$ cat src/rtl/frame_serializer_3bit.sv
// -----------------------------------------------------------------------------
// frame_serializer_3bit
//
// Upstream feeder for the 3-bit serial palindrome detector. Parallel frames
// arrive over a valid/ready handshake and are queued in a small FIFO. They
// leave as a continuous, frame-aligned, MSB-first bit stream with one bit per
// clk. When the FIFO is empty at a frame boundary, a non-palindromic idle
// frame is sent instead. This keeps the detector's 3-bit grouping from
// slipping.
//
// Ports:
//   clk          clock, all state updates on the rising edge
//   rst          synchronous, active-high reset (shared with the detector)
//   in_data      parallel frame; in_data[FRAME_W-1] is sent first
//   in_valid     in_data is valid this cycle
//   in_ready     FIFO can accept a frame this cycle
//   serial_out   serial bit to the detector's serial_in
//   frame_start  high while serial_out carries the MSB of a frame
//   idle_out     high for every bit of an idle-fill frame
//   fifo_count   frames currently queued
// -----------------------------------------------------------------------------
module frame_serializer_3bit #(
  parameter int                 FRAME_W    = 3,
  parameter int                 DEPTH      = 4,
  parameter logic [FRAME_W-1:0] IDLE_FRAME = 3'b001
) (
  input  logic                     clk,
  input  logic                     rst,
  input  logic [FRAME_W-1:0]       in_data,
  input  logic                     in_valid,
  output logic                     in_ready,
  output logic                     serial_out,
  output logic                     frame_start,
  output logic                     idle_out,
  output logic [$clog2(DEPTH):0]   fifo_count
);

  localparam int PTR_W = $clog2(DEPTH);
  localparam int CNT_W = PTR_W + 1;
  localparam int BIT_W = (FRAME_W > 1) ? $clog2(FRAME_W) : 1;

  localparam logic [BIT_W-1:0] LAST_BIT = BIT_W'(FRAME_W - 1);
  localparam logic [CNT_W-1:0] DEPTH_C  = CNT_W'(DEPTH);

  logic [FRAME_W-1:0] mem [DEPTH];
  logic [PTR_W-1:0]   rd_ptr;
  logic [PTR_W-1:0]   wr_ptr;
  logic [CNT_W-1:0]   count;
  logic [FRAME_W-1:0] shreg;
  logic [BIT_W-1:0]   bit_cnt;
  logic               idle_flag;

  logic load;
  logic push;
  logic pop;

  // ">=" rather than "==": an out-of-range bit_cnt is treated as the last
  // bit. The stream then realigns to a frame boundary on the next edge.
  assign load = (bit_cnt >= LAST_BIT);
  // The load decision uses the pre-edge count. A push on the same edge
  // into an empty FIFO therefore waits for the next frame slot.
  assign pop  = load && (count != '0);
  assign push = in_valid && in_ready;

  assign in_ready    = (count < DEPTH_C);
  assign serial_out  = shreg[FRAME_W-1];
  assign frame_start = (bit_cnt == '0);
  assign idle_out    = idle_flag;
  assign fifo_count  = count;

  // NOTE: the storage array has no reset. An entry is only read after it
  // has been written, because count gates every pop.
  always_ff @(posedge clk) begin
    if (push) begin
      mem[wr_ptr] <= in_data;
    end
  end

  // NOTE: all sequential state uses non-blocking assignments. Every
  // register then samples pre-edge values, whatever the statement order.
  always_ff @(posedge clk) begin
    if (rst) begin
      rd_ptr    <= '0;
      wr_ptr    <= '0;
      count     <= '0;
      bit_cnt   <= '0;
      shreg     <= IDLE_FRAME;
      idle_flag <= 1'b1;
    end else begin
      if (load) begin
        bit_cnt <= '0;
        if (pop) begin
          shreg     <= mem[rd_ptr];
          idle_flag <= 1'b0;
          rd_ptr    <= rd_ptr + 1'b1;
        end else begin
          shreg     <= IDLE_FRAME;
          idle_flag <= 1'b1;
        end
      end else begin
        bit_cnt <= bit_cnt + 1'b1;
        shreg   <= shreg << 1;
      end

      if (push) begin
        wr_ptr <= wr_ptr + 1'b1;
      end

      case ({push, pop})
        2'b10:   count <= count + 1'b1;
        2'b01:   count <= count - 1'b1;
        default: count <= count;
      endcase
    end
  end

endmodule

$ cat config.mk
export PLATFORM = ihp-sg13g2
export DESIGN_NAME = frame_serializer_3bit
export DESIGN_NICKNAME = d
export VERILOG_FILES = /design/src/rtl/frame_serializer_3bit.sv
export SDC_FILE = /design/constraint.sdc
export NUM_CORES = 1
export LEC_CHECK = 0
export BUFFER_PORTS_ARGS = -buffer_cell sg13g2_buf_2
export CAP_MARGIN = 20
export CORE_AREA = 18 18 81 84
export DETAILED_ROUTE_END_ITERATION = 10
export DIE_AREA = 0 0 99 102
export PLACE_DENSITY = 0.81
export SYNTH_ARGS = -nofsm -noshare
export SYNTH_HDL_FRONTEND = slang
export SYNTH_SLANG_ARGS = --single-unit
$ cat constraint.sdc
create_clock -name clk -period 1.4 [get_ports clk]
set_input_delay 0.28 -clock clk [delete_from_list [all_inputs] [get_ports clk]]
set_output_delay 0.28 -clock clk [all_outputs]
set_load 0.03 [all_outputs]
# --- Word-level counts from Yosys, hierarchy flattened ---
# Memories as Yosys holds them, arrays and structs flattened. A register that Yosys moved wholly into a read port is not among the register bits.
# Cells that the tools add are included.
classes:
  reduce_logical: 7
  magnitude_cmp: 2
  n_mux: 8
  n_addsub: 5
  eq_ne: 2
ops:
  columns: ["cell", "n"]
  rows:
  - ["2-bit by 1-bit adder with 2-bit output, second input constant", 3]
  - ["3-bit two-way mux", 2]
  - ["3-bit case mux with 2 select lines", 1]
  - ["2-bit two-way mux", 2]
  - ["3-bit by 1-bit adder with 3-bit output, second input constant", 1]
  - ["3-bit < comparator, second input constant", 1]
  - ["1-bit two-way mux", 3]
  - ["3-bit nonzero test", 1]
  - ["3-bit by 1-bit subtractor with 3-bit output, second input constant", 1]
  - ["2-bit by 1-bit == test with 1-bit output, second input constant", 1]
  - ["2-bit == test, second input constant", 1]
  - ["2-bit greater-or-equal comparator, second input constant", 1]
  - ["1-bit logical AND", 2]
  - ["2-bit logical NOT", 1]
  - ["2-bit AND reduction", 1]
  - ["2-bit nonzero test", 1]
  - ["2-bit OR reduction", 1]
word_totals:
  mem_count: 1
  in_bits: 6
  reg_bits: 13
  mem_bits_rw: 12
  word_cells: 31
  out_inout_bits: 7
mem_list:
  columns: ["memory", "depth", "word_bits", "read_ports", "rd_clocked_by_memory_dff", "wr", "line_no", "source"]
  rows:
  - ["mem", 4, 3, 1, 1, 1, "45", "logic [FRAME_W-1:0] mem [DEPTH];"]

# --- Logic depth before layout (Yosys ltp) ---
# Gate-level depths: netlist (run 1).
logic_depth:
  word_depth: 5
  mapped_depth: 4
  ltp_nobuf: 4

# --- Least setup slack after synthesis (run 1) ---
# No wires, ideal clock.
synth_timing:
  path_type: "register to register"
  start: "register count[2], in the netlist fifo_count[2]"
  end: "memory mem[0][0]"
  setup_time_ns: 0.122
  path_stages_with_launch: 4
  arrival_ns: 0.773
  period_less_slack_ns: 0.894
  setup_slack_ns: 0.506
  path_buffers: 0
  required_time_ns: 1.278
  cell_sequence: "dfrbpq_1 > nand2b_2 > nor3_2 > mux2_1"
synth_between:
  elab_chain_len: 4
synth_rtl:
  columns: ["element", "line_no", "source"]
  rows:
  - ["start: declaration", "48", "logic [CNT_W-1:0] count;"]
  - ["start signal: assignment", "110", "2'b10: count <= count + 1'b1;"]
  - ["start signal: assignment", "111", "2'b01: count <= count - 1'b1;"]
  - ["start signal: assignment", "112", "default: count <= count;"]
  - ["3-bit < comparator", "65", "assign in_ready = (count < DEPTH_C);"]
  - ["1-bit logical AND", "63", "assign push = in_valid && in_ready;"]
  - ["1-bit two-way mux", "74", "if (push) begin"]
  - ["1-bit two-way mux (not written as such)", "75", "mem[wr_ptr] <= in_data;"]
  - ["end: declaration", "45", null]
# Every way passes these cells.

# --- Final worst setup path (run 1) ---
layout_timing:
  start: "register bit_cnt[1]"
  end: "register count[1], in the netlist fifo_count[1]"
layout_between:
  elab_chain_len: 4
  word_cells_on_any_way: 6
  classes_between: "order compare: 1; eq/ne: 2; mux: 1; reduce/logical: 2"
layout_rtl:
  columns: ["element", "line_no", "source"]
  rows:
  - ["start: declaration", "50", "logic [BIT_W-1:0] bit_cnt;"]
  - ["start signal: assignment", "101", "bit_cnt <= bit_cnt + 1'b1;"]
  - ["2-bit greater-or-equal comparator (*)", "59", "assign load = (bit_cnt >= LAST_BIT);"]
  - ["1-bit logical AND (*)", "62", "assign pop = load && (count != '0);"]
  - ["2-bit by 1-bit == test with 1-bit output / 2-bit == test (equally long branches)", "109", "case ({push, pop})"]
  - ["3-bit case mux with 2 select lines / 2-bit nonzero test (equally long branches)", null, null]
# Every way passes the cells marked *; elsewhere a longest branch is shown, timed or not.
# A chain may end at the register's enable or synchronous reset.

==> impl_metrics.env, run 1 <==
export IMPL_flow_area_growth_from_synthesis_pct=16.1
export IMPL_first_iter_violations=59
export IMPL_final_util_pct=64.8
export IMPL_combinational_family_with_the_most_area_after_synthesis="multiplexers"
export IMPL_synth_mux_area_share_pct=15.9
export IMPL_report_final_slew_viol_count=0
export IMPL_timing_final_hold_violations=0
export IMPL_finalWirelength_um=3120
export IMPL_routed_via_density=5.37
export IMPL_holdCritPathClass="input port to register"
export IMPL_gpl_final_weighted_congestion=0.454
export IMPL_power_density_mw_per_mm2=660
export IMPL_synth_seq_cells=27
export IMPL_core_area_mm2=0.00401
export IMPL_max_clock_freq_mhz=1030
export IMPL_result_of_the_run="complete, no violations"
export IMPL_critPathArrivalTime_ps=1070
export IMPL_cts_inserted_buffers=5
export IMPL_vias=790
export IMPL_max_fanout_violation_count=0
export IMPL_num_rows=17
export IMPL_synth_simple_area_share_pct=14.8
export IMPL_worst_path_max_fanout=6
export IMPL_postRouteAntennaNets=0
export IMPL_syn_mean_instance_area_um2=22.2
export IMPL_io_pins=13
export IMPL_max_slew_headroom_pct=92.4
export IMPL_io_buffers=12
export IMPL_dieHeight_um=102
export IMPL_drt_pre_antenna_iters=3
export IMPL_floorplan_die_area_mm2=0.0101
export IMPL_setup_viol=0
export IMPL_worst_endpoint_required_ps=1500
export IMPL_crit_path_start_kind="register"
export IMPL_timing_critical_path_to_type="register"
export IMPL_netlist_cell_type_count=31
export IMPL_cts_hold_buffers_added=0
export IMPL_leakagePower_nw=101
export IMPL_ys_seq_area_share_pct=59.1
export IMPL_remaining_design_rule_violation_count=0
export IMPL_grt_use_total_pct=4.89
export IMPL_grt_start_max_net_pins=9
export IMPL_fraction_of_post_synthesis_cell_area_in_the_top_cell_type_by_area_pct=59.1
export IMPL_whs_ps=227
export IMPL_rsz_0062_raised_after_global_routing="false"
export IMPL_netlist_top_cells_area="sg13g2_dfrbpq_1, sg13g2_mux2_1, sg13g2_mux4_1"
export IMPL_tightest_pin_transition_ps=192
export IMPL_synth_xor_area_share_pct=2.60
export IMPL_htree_num_levels=2
export IMPL_nNetsFinal=154
export IMPL_synth_warnings=1
export IMPL_post_synthesis_instance_total=101
export IMPL_wire_per_inst_um=21.2
export IMPL_fin_crit_ps=966
export IMPL_wire_length_of_the_first_global_routing_pass_um=5160
export IMPL_combined_area_of_all_synthesized_cells_mm2=0.00224
export IMPL_path_class="register to register"
export IMPL_clock_pin_slew_on_the_worst_setup_and_hold_paths_ps=70
export IMPL_final_layout_size_suffix_gt1_share_pct=19.7
export IMPL_grt_antenna_before_repair=0
export IMPL_globalRoute_totalOverflow=0
export IMPL_antenna_cells_inserted=0
export IMPL_tritoncts_clock_tree="built"
export IMPL_period_share_pct=69.0
export IMPL_vdd_ir_drop_worst_uv=4860
export IMPL_synth_largest_area_cell="sg13g2_dfrbpq_1"
export IMPL_cts_root_buffer_cell="sg13g2_buf_2"
export IMPL_initial_utilization_pct=55.8
export IMPL_num_tap_cells=0
export IMPL_timing_max_cap_violations=0
export IMPL_place_hpwl_um=2480
export IMPL_number_of_global_route_vias_before_repair=830
export IMPL_max_clock_path_buffers=2
export IMPL_synth_compound_area_share_pct=5.35
export IMPL_dieWidth_um=99
export IMPL_clock_latency_ps=210
export IMPL_skew_ps=2.70
export IMPL_cts_sinks=27
export IMPL_cts_resized=0
export IMPL_cts_repair_timing_setup_buffer_count=0
export IMPL_fin_setup_tns_ps=0
-- area by class of cell --
type / count / area, um2
flip-flops and latches: 27 / 1320
inverters: 5 / 27.2
clock inverters: 1 / 5.44
multi-input cells: 66 / 864
clock buffers: 5 / 45.4
fillers: 201 / 1410
tie cells: 27 / 196
repair buffers: 16 / 138
-- power breakdown --
group	total, W	internal [W]	switching [W]
Sequential	0.00128	0.00123	0.0000590
Combinational	0.000205	0.000123	0.0000815
Clock	0.000225	0.0000740	0.000151
-- worst paths after layout --
kind	from	end	cells after the start	slack, ps
setup reg to reg	bit_cnt[1]	fifo_count[1]	5	430
hold reg to reg	bit_cnt[0]	bit_cnt[0]	1	290
setup / recovery	bit_cnt[1]	fifo_count[1]	5	430
hold / removal	rst	bit_cnt[0]	2	230
-- per-stage QoR --
stage          power [W]  worst slack, ps  instance area, um2  cells
2_1_floorplan    0.00145              506                2430    127
3_3_place_gp     0.00150              423                2550    141
3_5_place_dp     0.00151              403                2550    141
4_1_cts          0.00173              422                2600    147
5_1_grt          0.00178              339                2600    147
6_report         0.00171              434                2600    147
-- critical path, cell delays in order, from the launching register on --
cell and delay, ps:
sg13g2_dfrbpq_1 250, sg13g2_buf_1 150, sg13g2_nor2b_1 150, sg13g2_a22oi_1 90, sg13g2_a221oi_1 160, sg13g2_nor2_1 50
-- registers in the layout, summed over array words and instances, names as in the netlist, named ones only --
name / cells
shreg: 3
fifo_count: 3
rd_ptr: 2
wr_ptr: 2
idle_out: 1
mem: 12
bit_cnt: 2
-- routing by layer --
layer   wire, um  vias up  track usage (%)
Metal1         -      439                -
Metal2      1860      347             13.1
Metal3      1230        4             7.10
Metal4        22        0                0
Metal5         0        -                0
-- synth_stat cells --
cell             instances
sg13g2_a21o_1            1
sg13g2_a21oi_1           5
sg13g2_a221oi_1          1
sg13g2_a22oi_1           1
sg13g2_and2_1            1
sg13g2_and3_2            1
sg13g2_buf_1             1
sg13g2_buf_2             1
sg13g2_dfrbpq_1         27
sg13g2_inv_1             5
sg13g2_mux2_1           10
sg13g2_mux2_2            3
sg13g2_mux4_1            3
sg13g2_nand2_1           3
sg13g2_nand2_2           2
sg13g2_nand2b_1          2
sg13g2_nand2b_2          1
sg13g2_nand3_1           3
sg13g2_nor2_1            7
sg13g2_nor2_2            1
sg13g2_nor2b_1           4
sg13g2_nor2b_2           1
sg13g2_nor3_1            2
sg13g2_nor3_2            2
sg13g2_nor4_1            1
sg13g2_o21ai_1           4
sg13g2_or2_1             2
sg13g2_or3_2             1
sg13g2_tiehi             1
sg13g2_xnor2_1           2
sg13g2_xor2_1            2
-- kinds of logic (layout without fill, tap and decap cells) --
family,after synthesis,in the layout
AND/OR/NAND/NOR,34,34
flip-flops,27,27
multiplexers,16,16
AO/OA/AOI/OAI,12,12
buffers and inverters,7,27
XOR/XNOR,4,4
other,1,27
-- cells in the final DEF, fill, tap and decap left out, drive strengths merged --
master	n
or2	2
o21ai	4
a21oi	5
xor2	2
or3	1
nand3	3
nand2	5
inv	6
nor2	8
nor2b	5
dfrbpq	27
a21o	1
mux2	13
nor4	1
buf	21
a22oi	1
mux4	3
nor3	4
nand2b	3
tiehi	27
and3	1
xnor2	2
and2	1
a221oi	1
Note: power is estimated with default switching activity, not from simulation.
==> inputs of run 2 (changes only) <==
--- a/config.mk
+++ b/config.mk
@@ -5,12 +5,12 @@
 export SDC_FILE = /design/constraint.sdc
 export NUM_CORES = 1
 export LEC_CHECK = 0
+export ABC_AREA = 1
 export BUFFER_PORTS_ARGS = -buffer_cell sg13g2_buf_2
 export CAP_MARGIN = 20
-export CORE_AREA = 18 18 81 84
+export CORE_UTILIZATION = 57
 export DETAILED_ROUTE_END_ITERATION = 10
-export DIE_AREA = 0 0 99 102
-export PLACE_DENSITY = 0.81
+export PLACE_DENSITY = 0.8
 export SYNTH_ARGS = -nofsm -noshare
 export SYNTH_HDL_FRONTEND = slang
 export SYNTH_SLANG_ARGS = --single-unit
==> constraint.sdc (replaced) <==
create_clock -name clk -period 0.9 [get_ports clk]
set_input_delay 0.18 -clock clk [delete_from_list [all_inputs] [get_ports clk]]
set_output_delay 0.18 -clock clk [all_outputs]
set_load 0.03 [all_outputs]
==> run 2 against run 1 <==
Effect of this change:
- sequential cell count unchanged
- sequential share of layout area is 1.8 points lower
- register-to-register slack lost 430 ps
- via count rose by 29%
- critical endpoint is now fifo_count[0]
==> impl_metrics.env, run 2 <==
export IMPL_synth_simple_area_share_pct=19.4
export IMPL_postRouteAntennaNets=0
export IMPL_max_clock_freq_mhz=1120
export IMPL_num_rows=16
export IMPL_io_buffers=12
export IMPL_placed_cell_area_mm2=0.00254
export IMPL_final_layout_size_suffix_gt1_share_pct=20.9
export IMPL_synth_largest_area_cell="sg13g2_dfrbpq_1"
export IMPL_num_fill_cells=191
export IMPL_postLayoutCellArea_mm2=0.00271
export IMPL_fin_crit_ps=894
export IMPL_vdd_ir_drop_worst_uv=5810
export IMPL_syn_mean_instance_area_um2=16.4
export IMPL_remaining_design_rule_violation_count=0
export IMPL_largest_register_ff_count=12
export IMPL_setup_viol=0
export IMPL_gpl_final_weighted_congestion=0.486
export IMPL_pre_cts_slack_ps=2.14
export IMPL_largest_register="mem"
export IMPL_timing_final_hold_violations=0
export IMPL_most_common_layout_cells="sg13g2_tiehi, sg13g2_nand2_1, sg13g2_dfrbpq_1, sg13g2_o21ai_1"
export IMPL_drt_pre_antenna_iters=4
export IMPL_antenna_cells_inserted=0
export IMPL_timing_max_cap_violations=0
export IMPL_flow_area_growth_from_synthesis_pct=21.3
export IMPL_clock_pin_slew_on_the_worst_setup_and_hold_paths_ps=80
export IMPL_grt_use_total_pct=5.90
export IMPL_combinational_family_with_the_most_area_after_synthesis="simple AND/OR/NAND/NOR gates"
export IMPL_place_hpwl_um=2560
export IMPL_critPathMaxStageDelay_ps=220
export IMPL_synth_most_common_cell="sg13g2_dfrbpq_1"
export IMPL_timing_critical_path_to_type="register"
export IMPL_cts_inserted_buffers=5
export IMPL_cts_hold_buffers_added=0
export IMPL_initial_utilization_pct=59.6
export IMPL_power_density_mw_per_mm2=974
export IMPL_critical_path_reg2reg_endpoint="fifo_count[0]"
export IMPL_worst_path_max_delay_cell="sg13g2_dfrbpq_2"
export IMPL_clock_latency_ps=210
export IMPL_synth_warnings=1
export IMPL_path_class="register to register"
export IMPL_holdCritPathClass="input port to register"
export IMPL_combined_area_of_all_synthesized_cells_mm2=0.00223
export IMPL_synth_compound_area_share_pct=14.4
export IMPL_cell_depth_of_the_worst_min_delay_path=2
export IMPL_globalRoute_totalOverflow=0
export IMPL_netlist_top_cells_area="sg13g2_dfrbpq_1, sg13g2_o21ai_1, sg13g2_nand2_1"
export IMPL_critPathArrivalTime_ps=1010
export IMPL_r2r_depth=6
export IMPL_ff_to_ff_setup_slack_ps=6
export IMPL_dr_wl_metal4_um=153
export IMPL_synth_seq_cells=27
export IMPL_detail_route_wirelength_metal2_um=1950
export IMPL_fin_cells=187
export IMPL_ys_seq_area_share_pct=59.2
export IMPL_first_iter_violations=52
export IMPL_synth_mux_area_share_pct=0
export IMPL_post_synth_most_frequent_cells="sg13g2_dfrbpq_1, sg13g2_nand2_1, sg13g2_o21ai_1, sg13g2_inv_1, sg13g2_nor2_1"
export IMPL_finalWirelength_um=3700
export IMPL_setup_slack_ps=6.09
export IMPL_num_tap_cells=0
export IMPL_floorplan_die_area_mm2=0.00952
export IMPL_htree_num_levels=2
export IMPL_wire_length_of_the_first_global_routing_pass_um=5910
export IMPL_synth_top_flop_cell="sg13g2_dfrbpq_1"
export IMPL_report_final_slew_viol_count=0
export IMPL_period_share_pct=99.3
export IMPL_max_fanout_violation_count=0
export IMPL_r2r_start="bit_cnt[1]"
export IMPL_total_power_w=0.00264
export IMPL_rsz_0062_raised_after_global_routing="true"
export IMPL_tightest_pin_transition_ps=265
export IMPL_grt_start_max_net_pins=9
export IMPL_dieHeight_um=97.6
export IMPL_routed_via_density=5.46
export IMPL_min_delay_worst_endpoint="fifo_count[1]"
export IMPL_wire_per_inst_um=19.8
export IMPL_result_of_the_run="complete, no violations"
export IMPL_final_util_pct=72.3
export IMPL_io_pins=13
export IMPL_vias=1021
export IMPL_dieWidth_um=97.6
export IMPL_leakagePower_nw=75.5
export IMPL_skew_ps=13.8
export IMPL_nNetsFinal=194
export IMPL_worstHoldStart="rst"
export IMPL_cts_sinks=27
export IMPL_placed_cells_incl_taps=176
export IMPL_dr_wl_metal3_um=1590
export IMPL_crit_chain="buf_8 > inv_8 > o21ai_1 > nand3_1 > nand2_1 > nor2_1"
export IMPL_crit_path_start_kind="register"
export IMPL_max_slew_headroom_pct=89.4
export IMPL_cts_root_buffer_cell="sg13g2_buf_2"
export IMPL_core_area_mm2=0.00374
export IMPL_layout_commonest_cell="sg13g2_tiehi"
export IMPL_tritoncts_clock_tree="built"
export IMPL_synth_xor_area_share_pct=0
export IMPL_worst_endpoint_required_ps=1010
export IMPL_worst_path_max_fanout=5
export IMPL_fraction_of_post_synthesis_cell_area_in_the_top_cell_type_by_area_pct=59.2
export IMPL_netlist_cell_type_count=20
export IMPL_number_of_global_route_vias_before_repair=1026
export IMPL_post_synthesis_instance_total=136
export IMPL_max_clock_path_buffers=2
export IMPL_grt_antenna_before_repair=0
run 2: per-stage QoR:
stage,TNS (ps),hold slack [ps]
6_report,0,120
2_1_floorplan,0,233
3_3_place_gp,0,255
5_1_grt,-158,94.6
4_1_cts,0,108
3_5_place_dp,0,261
run 2: cells by family (layout without fill, tap and decap cells):
| logic type | after synthesis | count (layout) |
|---|---|---|
| other | 1 | 27 |
| AND/OR/NAND/NOR | 53 | 53 |
| buffers and inverters | 21 | 46 |
| AO/OA/AOI/OAI | 34 | 34 |
| flip-flops | 27 | 27 |
run 2: how the worst max path moves through the flow:
stage / startpoint / endpoint
floorplan: fifo_count[2] / fifo_count[2]
global placement: fifo_count[2] / mem[2][0]
detailed placement: fifo_count[2] / mem[0][0]
CTS: fifo_count[2] / fifo_count[2]
global route: bit_cnt[1] / fifo_count[0]
finish: bit_cnt[1] / fifo_count[0]
run 2: report_power, final:
part	internal (W)	switching (W)
clock	0.000116	0.000249
combinational	0.000143	0.000206
sequential	0.00185	0.0000748
total	0.00211	0.000530
run 2: timing repair:
| action | in CTS | in global routing |
|---|---|---|
| setup endpoints to repair | 7 | 27 |
| setup buffers | 3 | 2 |
| hold endpoints to repair | 0 | 0 |
| gates resized for setup | 1 | 15 |
| pin swaps | 0 | 7 |
run 2: area by class of cell:
| cell class | instances | area, um2 | share of cell area, % |
|---|---|---|---|
| sequential | 27 | 1330 | 49.1 |
| multi-input combinational | 87 | 762 | 28.1 |
| timing repair buffer | 20 | 230 | 8.51 |
| tie | 27 | 196 | 7.23 |
| inverter | 20 | 140 | 5.16 |
| clock buffer | 5 | 45.4 | 1.67 |
| clock inverter | 1 | 5.44 | 0.201 |
run 2: critical path: cells and delay by family, from the launching register on:
| family | cells | cell delay (ps) |
|---|---|---|
| AOI/OAI and AO/OA | 1 | 220 |
| buffers and inverters | 2 | 100 |
| DFF | 1 | 220 |
| and+or+nand+nor | 3 | 250 |
run 2: per-layer routing:
layer | global-route usage (%) | part of all wire [%]
Metal2 | 15.0 | 53
Metal3 | 9.13 | 43
Metal4 | 0.263 | 4.1
Metal5 | 0 | 0
==> inputs of run 3 (changes only) <==
--- a/config.mk
+++ b/config.mk
@@ -6,11 +6,12 @@
 export NUM_CORES = 1
 export LEC_CHECK = 0
 export ABC_AREA = 1
-export BUFFER_PORTS_ARGS = -buffer_cell sg13g2_buf_2
 export CAP_MARGIN = 20
-export CORE_UTILIZATION = 57
+export CORE_AREA = 18 18 81 84
 export DETAILED_ROUTE_END_ITERATION = 10
-export PLACE_DENSITY = 0.8
+export DIE_AREA = 0 0 99 102
+export DONT_BUFFER_PORTS = 1
+export PLACE_DENSITY = 0.77
 export SYNTH_ARGS = -nofsm -noshare
 export SYNTH_HDL_FRONTEND = slang
 export SYNTH_SLANG_ARGS = --single-unit
==> run 3 against run 2 <==
Effect of this change:
- clock power down 3%
- via count shrank 6.8%
- power is 1.3% lower
- clock skew down 2.9 ps
- register-to-register slack better by 30 ps
- utilization fell by 7.4 points
- fmax grew 3.2%
- highest routed layer unchanged
==> impl_metrics.env, run 3 (synthesized netlist as in run 2, its figures left out) <==
export IMPL_result_of_the_run="complete, no violations"
export IMPL_max_clock_path_buffers=2
export IMPL_grt_antenna_before_repair=0
export IMPL_grt_use_total_pct=5.29
export IMPL_pre_cts_slack_ps=-6.44
export IMPL_max_fanout_violation_count=0
export IMPL_initial_utilization_pct=55.7
export IMPL_swShare_pct=19.9
export IMPL_period_share_pct=96.2
export IMPL_critPathArrivalTime_ps=960
export IMPL_wire_per_inst_um=19.8
export IMPL_crit_path_start_kind="register"
export IMPL_dieWidth_um=99
export IMPL_floorplan_die_area_mm2=0.0101
export IMPL_cts_inserted_buffers=5
export IMPL_clock_power_share_pct=13.6
export IMPL_timing_max_cap_violations=0
export IMPL_cts_hold_buffers_added=0
export IMPL_report_final_slew_viol_count=0
export IMPL_io_buffers=0
export IMPL_fin_crit_ps=866
export IMPL_cts_root_buffer_cell="sg13g2_buf_2"
export IMPL_worst_endpoint_required_ps=1000
export IMPL_tritoncts_clock_tree="built"
export IMPL_num_tap_cells=0
export IMPL_power_density_mw_per_mm2=1000
export IMPL_largest_register="mem"
export IMPL_tightest_pin_transition_ps=252
export IMPL_timing_final_hold_violations=0
export IMPL_max_clock_freq_mhz=1150
export IMPL_core_area_mm2=0.00401
export IMPL_worst_path_max_fanout=5
export IMPL_ff_to_ff_setup_slack_ps=30
export IMPL_largest_register_ff_count=12
export IMPL_io_pins=13
export IMPL_cellInternalPower_w=0.00209
export IMPL_gpl_final_weighted_congestion=0.484
export IMPL_combinationalPowerShare_pct=12.2
export IMPL_drt_pre_antenna_iters=5
export IMPL_number_of_global_route_vias_before_repair=972
export IMPL_rsz_0062_raised_after_global_routing="true"
export IMPL_leakagePower_nw=96.9
export IMPL_vias=952
export IMPL_setup_slack_ps=33.9
export IMPL_holdCritPathClass="input port to register"
export IMPL_cts_sinks=27
export IMPL_first_iter_violations=64
export IMPL_skew_ps=10.9
export IMPL_wire_length_of_the_first_global_routing_pass_um=5670
export IMPL_remaining_design_rule_violation_count=0
export IMPL_routed_via_density=5.29
export IMPL_nNetsFinal=187
export IMPL_finalWirelength_um=3570
export IMPL_setup_viol=0
export IMPL_layout_commonest_cell="sg13g2_tiehi"
export IMPL_grt_start_max_net_pins=9
export IMPL_p_seq_share_pct=74.1
export IMPL_htree_num_levels=2
export IMPL_place_hpwl_um=2820
export IMPL_vdd_ir_drop_worst_uv=9020
export IMPL_timing_critical_path_to_type="register"
export IMPL_flow_area_growth_from_synthesis_pct=16.5
export IMPL_max_slew_headroom_pct=89.9
export IMPL_p_sw_w=0.000517
export IMPL_whs_ps=8.65
export IMPL_dieHeight_um=102
export IMPL_final_layout_size_suffix_gt1_share_pct=14.4
export IMPL_path_class="register to register"
export IMPL_clock_pin_slew_on_the_worst_setup_and_hold_paths_ps=80
export IMPL_num_rows=17
export IMPL_antenna_cells_inserted=0
export IMPL_most_common_layout_cells="sg13g2_tiehi, sg13g2_nand2_1, sg13g2_dfrbpq_1, sg13g2_o21ai_1, sg13g2_inv_1"
export IMPL_clock_latency_ps=210
export IMPL_globalRoute_totalOverflow=0
export IMPL_postRouteAntennaNets=0
[run 3: power by group through the flow]
stage / clock network, W / logic, W / registers [W]
6_report: 0.000355 / 0.000318 / 0.00193
5_1_grt: 0.000413 / 0.000363 / 0.00194
4_1_cts: 0.000366 / 0.000291 / 0.00193
3_5_place_dp: 0 / 0.000290 / 0.00196
3_3_place_gp: 0 / 0.000271 / 0.00196
2_1_floorplan: 0 / 0.000208 / 0.00195
[run 3: metrics by stage]
stage | std cells | util [%] | setup TNS (ps) | cell area, um2 | power, W
after floorplan | 162 | - | 0 | 2420 | 0.00216
after global placement | 169 | 62.0 | 0 | 2490 | 0.00223
after detailed placement | 169 | 62.0 | -8.79 | 2490 | 0.00225
after CTS | 175 | 63.4 | 0 | 2540 | 0.00259
after global routing | 180 | 64.9 | -74.0 | 2600 | 0.00272
final | 180 | 64.9 | 0 | 2600 | 0.00260
[run 3: layout make-up]
cell class	count	area [um2]
inverters	20	140
repair buffers	13	118
clock buffers	5	45.4
flip-flops and latches	27	1330
fillers	227	1410
multi-input cells	87	767
tie cells	27	196
clock inverters	1	5.44
[run 3: worst paths after layout]
kind                         to           from  cells past startpoint
setup / recovery  fifo_count[1]  fifo_count[1]                      4
setup reg to reg  fifo_count[1]  fifo_count[1]                      4
hold reg to reg        shreg[2]       shreg[1]                      2
hold / removal    fifo_count[1]            rst                      1
[run 3: critical path, stage by stage, from the launching register on]
cell,delay [ps]
sg13g2_dfrbpq_2,220
sg13g2_nor2_2,60
sg13g2_o21ai_1,230
sg13g2_nand3_1,170
sg13g2_a21oi_2,80
[run 3: layer usage]
metal   vias up  global-route usage (%)  wire [um]
Metal5        -                       0          0
Metal4        0                       0        126
Metal3       24                    7.73       1400
Metal2      402                    14.1       2040
Metal1      526                       -          -
[run 3: timing repair]
item | 4_1_cts | 5_1_grt
resized for setup | 3 | 8
endpoints found under the hold margin | 0 | 3
pin swaps | 2 | 6
gates cloned | 0 | 0
setup buffers | 0 | 5
setup endpoints to repair | 3 | 18
